File: config.mk
export PLATFORM = ihp-sg13g2
export DESIGN_NAME = imem_arbiter
export DESIGN_NICKNAME = d
export VERILOG_FILES = /design/src/rtl/imem_arbiter.sv
export SDC_FILE = /design/constraint.sdc
export NUM_CORES = 1
export LEC_CHECK = 0
export ABC_AREA = 1
export CAP_MARGIN = 20
export CORE_MARGIN = 24
export CORE_UTILIZATION = 32
export DETAILED_ROUTE_END_ITERATION = 7
export DONT_BUFFER_PORTS = 1
export GPL_ROUTABILITY_DRIVEN = 0
export SYNTH_ARGS = -nofsm -noshare
export SYNTH_HDL_FRONTEND = slang
export SYNTH_SLANG_ARGS = --single-unit
File: constraint.sdc
create_clock -name clk -period 0.8 [get_ports clk]
set_clock_uncertainty 0.05 [all_clocks]
set_input_delay 0.16 -clock clk [delete_from_list [all_inputs] [get_ports clk]]
set_output_delay 0.16 -clock clk [all_outputs]
set_load 0.03 [all_outputs]
File: src/rtl/imem_arbiter.sv
// ============================================================================
// Module   : imem_arbiter
// Purpose  : Shares the single-ported instruction memory between instruction
//            fetch and the loader/debug port, and routes read data back to
//            the owner. Optional macro IMEM_ARB_STARVE_EN adds loader
//            anti-starvation.
// Revision : 1.0  initial release
// ============================================================================
`default_nettype none

module imem_arbiter #(
   parameter int MEM_BYTES  = 4096,
   parameter int STARVE_LIM = 8
) (
   input  logic        clk,
   input  logic        rst,
   input  logic        f_req,
   input  logic [31:0] f_addr,
   output logic        f_gnt,
   output logic        f_rvalid,
   output logic [31:0] f_rdata,
   output logic        f_err,
   input  logic        l_req,
   input  logic        l_we,
   input  logic [31:0] l_addr,
   input  logic [31:0] l_wdata,
   output logic        l_gnt,
   output logic        l_rvalid,
   output logic [31:0] l_rdata,
   output logic        l_err,
   output logic        m_write_en,
   output logic [31:0] m_addr,
   output logic [31:0] m_write_data,
   input  logic [31:0] m_read_data
);

   localparam logic [31:0] c_max_addr = 32'(MEM_BYTES - 4);

   logic w_f_ok;
   logic w_l_ok;
   logic w_force;
   logic r_pend;
   logic r_owner;
   logic r_err;

   assign w_f_ok = (f_addr[1:0] == 2'b00) && (f_addr <= c_max_addr);
   assign w_l_ok = (l_addr[1:0] == 2'b00) && (l_addr <= c_max_addr);

`ifdef IMEM_ARB_STARVE_EN
   logic [3:0] r_starve_cnt;

   // Counter reaches STARVE_LIM only after STARVE_LIM denied cycles in a row.
   assign w_force = l_req & (r_starve_cnt >= 4'(STARVE_LIM));

   always_ff @(posedge clk or posedge rst) begin
      if (rst) begin
         r_starve_cnt <= 4'd0;
      end else if (l_req & ~l_gnt) begin
         r_starve_cnt <= r_starve_cnt + 4'd1;
      end else begin
         r_starve_cnt <= 4'd0;
      end
   end
`else
   localparam int c_unused_starve_lim = STARVE_LIM;
   assign w_force = 1'b0;
`endif

   always_comb begin
      f_gnt        = f_req & ~w_force;
      l_gnt        = l_req & (~f_req | w_force);
      m_write_en   = 1'b0;
      m_addr       = 32'd0;
      m_write_data = 32'd0;
      if (l_gnt) begin
         m_addr       = l_addr;
         m_write_data = l_wdata;
         m_write_en   = l_we & w_l_ok;
      end else if (f_gnt) begin
         m_addr = f_addr;
      end
   end

   always_ff @(posedge clk or posedge rst) begin
      if (rst) begin
         r_pend  <= 1'b0;
         r_owner <= 1'b0;
         r_err   <= 1'b0;
      end else begin
         r_pend <= f_gnt | l_gnt;
         if (f_gnt | l_gnt) begin
            r_owner <= l_gnt;
            r_err   <= l_gnt ? ~w_l_ok : ~w_f_ok;
         end
      end
   end

   assign f_rvalid = r_pend & ~r_owner;
   assign l_rvalid = r_pend & r_owner;
   assign f_err    = f_rvalid & r_err;
   assign l_err    = l_rvalid & r_err;
   assign f_rdata  = m_read_data;
   assign l_rdata  = m_read_data;

endmodule

`default_nettype wire

==> impl_metrics.env, run 1 <==
export IMPL_worst_path_largest_cell_delay_ns=0.12
export IMPL_timing_slew_headroom_pct=93.6
export IMPL_path_class="in2out"
export IMPL_dieArea_mm2=0.0173
export IMPL_wl_metal3_um=4790
export IMPL_synth_avg_cell_area_um2=8.36
export IMPL_ys_warn_count=1
export IMPL_cts_tree="done"
export IMPL_placed_area_mm2=0.00285
export IMPL_grt_pass1_vias=1493
export IMPL_drc=0
export IMPL_overflow=0
export IMPL_grt_pass1_wl_um=12500
export IMPL_syn_nets=400
export IMPL_wl_um=9610
export IMPL_seq_area_frac_synth_pct=6.59
export IMPL_worst_pin_slew_ns=0.161
export IMPL_hold_path_class="in2reg"
export IMPL_ys_types=14
export IMPL_vias=1428
export IMPL_status="finished with violations"
export IMPL_min_from="l_req"
export IMPL_start_kind="input pin"
export IMPL_synthCells=267
export IMPL_insertion_delay_ns=0.15
export IMPL_drive_above_1_share_pct=46.3
export IMPL_clkSinkCount=3
export IMPL_initial_core_util_pct=33.9
export IMPL_synth_seq_cells=3
export IMPL_die_w_um=132
export IMPL_fp_row_count=21
export IMPL_cts_buffers=3
export IMPL_vias_per_cell=5.08
export IMPL_ctsHtreeMaxLevel=1
export IMPL_tap_cell_count=0
export IMPL_crit_slowest_cell="nand3_1"
export IMPL_final_setup_viol_count=63
export IMPL_cpMostUsedCell="nor2_2"
export IMPL_path_buf_inv=3
export IMPL_io_buffers=0
export IMPL_design_area_mm2=0.00331
export IMPL_grt_max_degree=36
export IMPL_ant_nets=0
export IMPL_cts_max_path_buffers=2
export IMPL_rsz0062_at_grt="true"
export IMPL_power_mw=1.17
export IMPL_critPathTopFamily="simple AND/OR/NAND/NOR gates"
export IMPL_violations="negative setup slack"
export IMPL_critPathCaptureType="output port"
export IMPL_path_max_fanout=2
export IMPL_antenna_found_initial=0
export IMPL_setup_ws_ns=-0.159
export IMPL_p_per_area_mw_per_mm2=354
export IMPL_whs_ns=0.106
export IMPL_crit_chain="inv_8 -> nor2_2 -> buf_2 -> nand2_2 -> nor2_2 -> nand3_1 -> nor2b_2 -> buf_8"
export IMPL_finalCritPeriodShare_pct=120
export IMPL_core_area_mm2=0.00659
export IMPL_drt_first_iter_violations=62
export IMPL_report_final_slew_viol_count=0
export IMPL_critPathRequiredTime_ns=0.59
export IMPL_diodes=0
export IMPL_layout_nets=415
export IMPL_finalHoldViolCount=0
export IMPL_max_cap_violations=0
export IMPL_synth_top_area_cell="buf_1"
export IMPL_syn_to_final_growth_pct=48.4
export IMPL_p_leak_nw=243
export IMPL_dr_wl_metal4_um=112
export IMPL_yosys_cell_count_top_type="buf_1"
export IMPL_path_clk_slew_ns=0.03
export IMPL_firstDrtPassIters=4
export IMPL_ys_top_cells_by_area="buf_1 (22%), nand2_1 (15%), nor2b_1 (13%)"
export IMPL_synth_top_cell_area_share_pct=22.1
export IMPL_dp_hpwl_um=8510
export IMPL_cp_arrival_ns=0.75
export IMPL_grt_use_total_pct=6.78
export IMPL_max_freq_mhz=1040
export IMPL_drv_fanout=0
export IMPL_ir_drop_uv=2110
export IMPL_dieHeight_um=132
export IMPL_reg2reg_from="r_owner"
export IMPL_ctsHoldBuffers=0
export IMPL_synthesis_area_mm2=0.00223
export IMPL_period_minus_slack_ns=0.959
export IMPL_worstSetupStartpoint="l_req"
export IMPL_cts_root_buf="buf_4"
export IMPL_ys_top_cells_by_count="buf_1 (68), nand2_1 (47), inv_1 (38), nor2b_1 (33), o21ai_1 (32)"
export IMPL_synthFlopType="dfrbpq_1"
export IMPL_ioPinCount=268
export IMPL_wl_metal2_um=4700
export IMPL_avgRoutedWirePerCell_um=34.2
sequential cells by signal, summed over array words and instances, names as in the netlist:
signal / cells
r_err: 1
r_owner: 1
r_pend: 1
logic make-up (layout without fill, tap and decap cells):
logic type	count (synthesis)	in the layout	synth area share (%)
buffers and inverters	115	129	38.9
and+or+nand+nor	116	116	40.9
DFF	3	3	6.59
AOI/OAI and AO/OA	33	33	13.6
through the flow:
step | TNS [ns] | utilization, % | setup slack, ns | cells
3_5_place_dp | -7.96 | 43.3 | -0.219 | 270
6_report | -6.36 | 50.2 | -0.159 | 281
3_3_place_gp | -7.28 | 43.3 | -0.224 | 270
2_1_floorplan | -15.40 | - | -0.295 | 267
4_1_cts | -7.04 | 45.4 | -0.169 | 278
5_1_grt | -9.65 | 50.2 | -0.222 | 281
layer usage:
metal | global-route usage, % | share of wire, % | up-vias
Metal2 | 14.9 | 49 | 645
Metal4 | 0.132 | 1.2 | 0
Metal3 | 12.3 | 50 | 25
Metal1 | - | - | 758
Metal5 | 0 | 0 | -
final timing paths:
kind,end,slack [ns],cells after the start
max reg2reg,r_owner,0.27,2
max in group asynchronous,r_owner,0.54,1
min,r_pend,0.11,2
min in group asynchronous,r_err,0.13,1
min reg2reg,r_err,0.33,3
max,m_write_en,-0.16,8
area by class of cell:
type	count	area, µm²
fill	401	3280
clock buffer	3	43.5
inverter	39	238
multi-input combinational	149	1360
timing repair buffer	86	1520
sequential	3	152
clock inverter	1	5.44
power by group:
group	switching, mW	internal, mW	total [mW]
Clock	0.0479	0.140	0.188
Sequential	0.00531	0.208	0.213
Combinational	0.390	0.381	0.771
Total	0.443	0.728	1.17
repair_timing:
action,4_1_cts,5_1_grt
pin swaps,1,4
endpoints found under the setup margin,68,70
gates resized for setup,16,36
setup buffers,5,7
cells in the final DEF (no fill, tap or decap):
master and instances:
nor2b_2 33, buf_8 38, nor2_2 3, inv_8 1
inv_2 1, buf_4 5, inv_1 36, nand2_2 2
nor2_1 29, dfrbpq_2 3, nand2_1 45, nand3_1 3
inv_4 2, buf_1 5, a21o_1 1, nor3_2 1
o21ai_1 32, buf_16 5, buf_2 36
Power figures use the tool's default switching activity.
==> run 2, diff against run 1 <==
--- a/config.mk
+++ b/config.mk
@@ -6,12 +6,13 @@
 export NUM_CORES = 1
 export LEC_CHECK = 0
 export ABC_AREA = 1
+export BUFFER_PORTS_ARGS = -buffer_cell sg13g2_buf_2
 export CAP_MARGIN = 20
 export CORE_MARGIN = 24
-export CORE_UTILIZATION = 32
+export CORE_UTILIZATION = 26
 export DETAILED_ROUTE_END_ITERATION = 7
-export DONT_BUFFER_PORTS = 1
 export GPL_ROUTABILITY_DRIVEN = 0
+export PLACE_DENSITY = 0.78
 export SYNTH_ARGS = -nofsm -noshare
 export SYNTH_HDL_FRONTEND = slang
 export SYNTH_SLANG_ARGS = --single-unit
==> impl_metrics.env, run 2 (synthesis gave the netlist of run 1 again) <==
export IMPL_status="finished with violations"
export IMPL_cp_arrival_ns=0.85
export IMPL_drt_first_iter_violations=152
export IMPL_path_max_fanout=8
export IMPL_ant_nets=0
export IMPL_layout_nets=559
export IMPL_vias_per_cell=4.58
export IMPL_tap_cell_count=0
export IMPL_critPathCaptureType="output port"
export IMPL_initial_core_util_pct=27.7
export IMPL_grt_use_total_pct=7.78
export IMPL_max_freq_mhz=942
export IMPL_grt_pass1_wl_um=16200
export IMPL_cts_buffers=3
export IMPL_antenna_found_initial=0
export IMPL_path_class="in2out"
export IMPL_r2r_cells=2
export IMPL_start_kind="input pin"
export IMPL_cts_tree="done"
export IMPL_report_final_slew_viol_count=0
export IMPL_cts_max_path_buffers=2
export IMPL_timing_slew_headroom_pct=93.9
export IMPL_place_ws_ns=-0.244
export IMPL_drc=0
export IMPL_finalCritPeriodShare_pct=133
export IMPL_grt_pass1_vias=2056
export IMPL_dr_wl_metal4_um=223
export IMPL_clkSinkCount=3
export IMPL_hold_path_class="in2async"
export IMPL_place_inst=412
export IMPL_wl_metal3_um=5590
export IMPL_finalHoldViolCount=0
export IMPL_dieArea_mm2=0.0198
export IMPL_overflow=0
export IMPL_critPathRequiredTime_ns=0.59
export IMPL_final_common_cell="buf_2"
export IMPL_max_cap_violations=0
export IMPL_design_area_mm2=0.00491
export IMPL_avgRoutedWirePerCell_um=28.4
export IMPL_drv_fanout=0
export IMPL_placed_area_mm2=0.00370
export IMPL_power_mw=1.52
export IMPL_grt_max_degree=9
export IMPL_p_leak_nw=262
export IMPL_p_per_area_mw_per_mm2=309
export IMPL_reg_top3="r_err: 1 flops, r_owner: 1 flops, r_pend: 1 flops"
export IMPL_multi_input_area_mm2=0.00137
export IMPL_ctsHoldBuffers=0
export IMPL_firstDrtPassIters=4
export IMPL_worst_pin_slew_ns=0.153
export IMPL_syn_to_final_growth_pct=120
export IMPL_ioPinCount=268
export IMPL_whs_ns=0.197
export IMPL_period_minus_slack_ns=1.06
export IMPL_drive_above_1_share_pct=59.1
export IMPL_fp_row_count=23
export IMPL_ctsHtreeMaxLevel=1
export IMPL_core_area_mm2=0.00805
export IMPL_fin_setup_tns_ns=-10.0
export IMPL_rsz0062_at_grt="true"
export IMPL_wl_metal2_um=6270
export IMPL_final_setup_viol_count=67
export IMPL_io_buffers=171
export IMPL_nFillCells=441
export IMPL_dp_hpwl_um=10000
export IMPL_insertion_delay_ns=0.15
export IMPL_dieHeight_um=141
export IMPL_path_clk_slew_ns=0.03
export IMPL_violations="negative setup slack"
export IMPL_mostFrequentLayoutCells="buf_2 (138), buf_8 (46), nand2_1 (44)"
export IMPL_layout_area_seq_um2=152
export IMPL_diodes=0
export IMPL_cts_root_buf="buf_4"
export IMPL_ir_drop_uv=2700
export IMPL_fin_cells=425
export IMPL_final_util_pct=61.0
export IMPL_setup_ws_ns=-0.261
export IMPL_vias=1947
export IMPL_wl_um=12100
export IMPL_die_w_um=141
==> run 2: cell types whose count changed in the layout (fill, tap and decap cells not counted), sizes merged <==
cell / before / now
buf: 89 / 233
==> run 2: what timing repair did <==
item	CTS	global route
resized for setup	109	31
endpoints found under the setup margin	70	71
pin swaps	11	11
setup buffers	8	6
==> run 2: where the power goes <==
part	switching [mW]	total [mW]	internal (mW)
clock	0.0507	0.190	0.140
sequential	0.00527	0.213	0.208
combinational	0.505	1.11	0.609
==> run 2: final timing paths <==
kind	startpoint	endpoint	slack (ns)
max reg2reg	r_owner	r_owner	0.25
max in group asynchronous	rst	r_owner	0.48
min reg2reg	r_err	r_err	0.33
min in group clk	l_req	r_pend	0.22
min	rst	r_err	0.20
max	l_req	m_addr[3]	-0.26
==> run 2: final cells by class <==
| class | count | area share, % |
|---|---|---|
| clock inverters | 1 | 0.111 |
| repair buffers | 230 | 63.2 |
| multi-input cells | 149 | 27.9 |
| flip-flops and latches | 3 | 3.10 |
| inverters | 39 | 4.73 |
| clock buffers | 3 | 0.887 |
==> run 2: worst max-delay path: stages <==
cell and delay (ns):
buf_16 0.05, inv_4 0.02, nor2_2 0.08, inv_4 0.06
buf_16 0.09, buf_16 0.08, o21ai_1 0.14, buf_2 0.17
==> run 2: per-layer routing <==
metal   global-route usage (%)  vias up  share of wire, %
Metal1                       -     1043                 -
Metal2                    18.9      851                52
Metal3                    12.8       53                46
Metal4                   0.117        0               1.8
Metal5                       0        -                 0
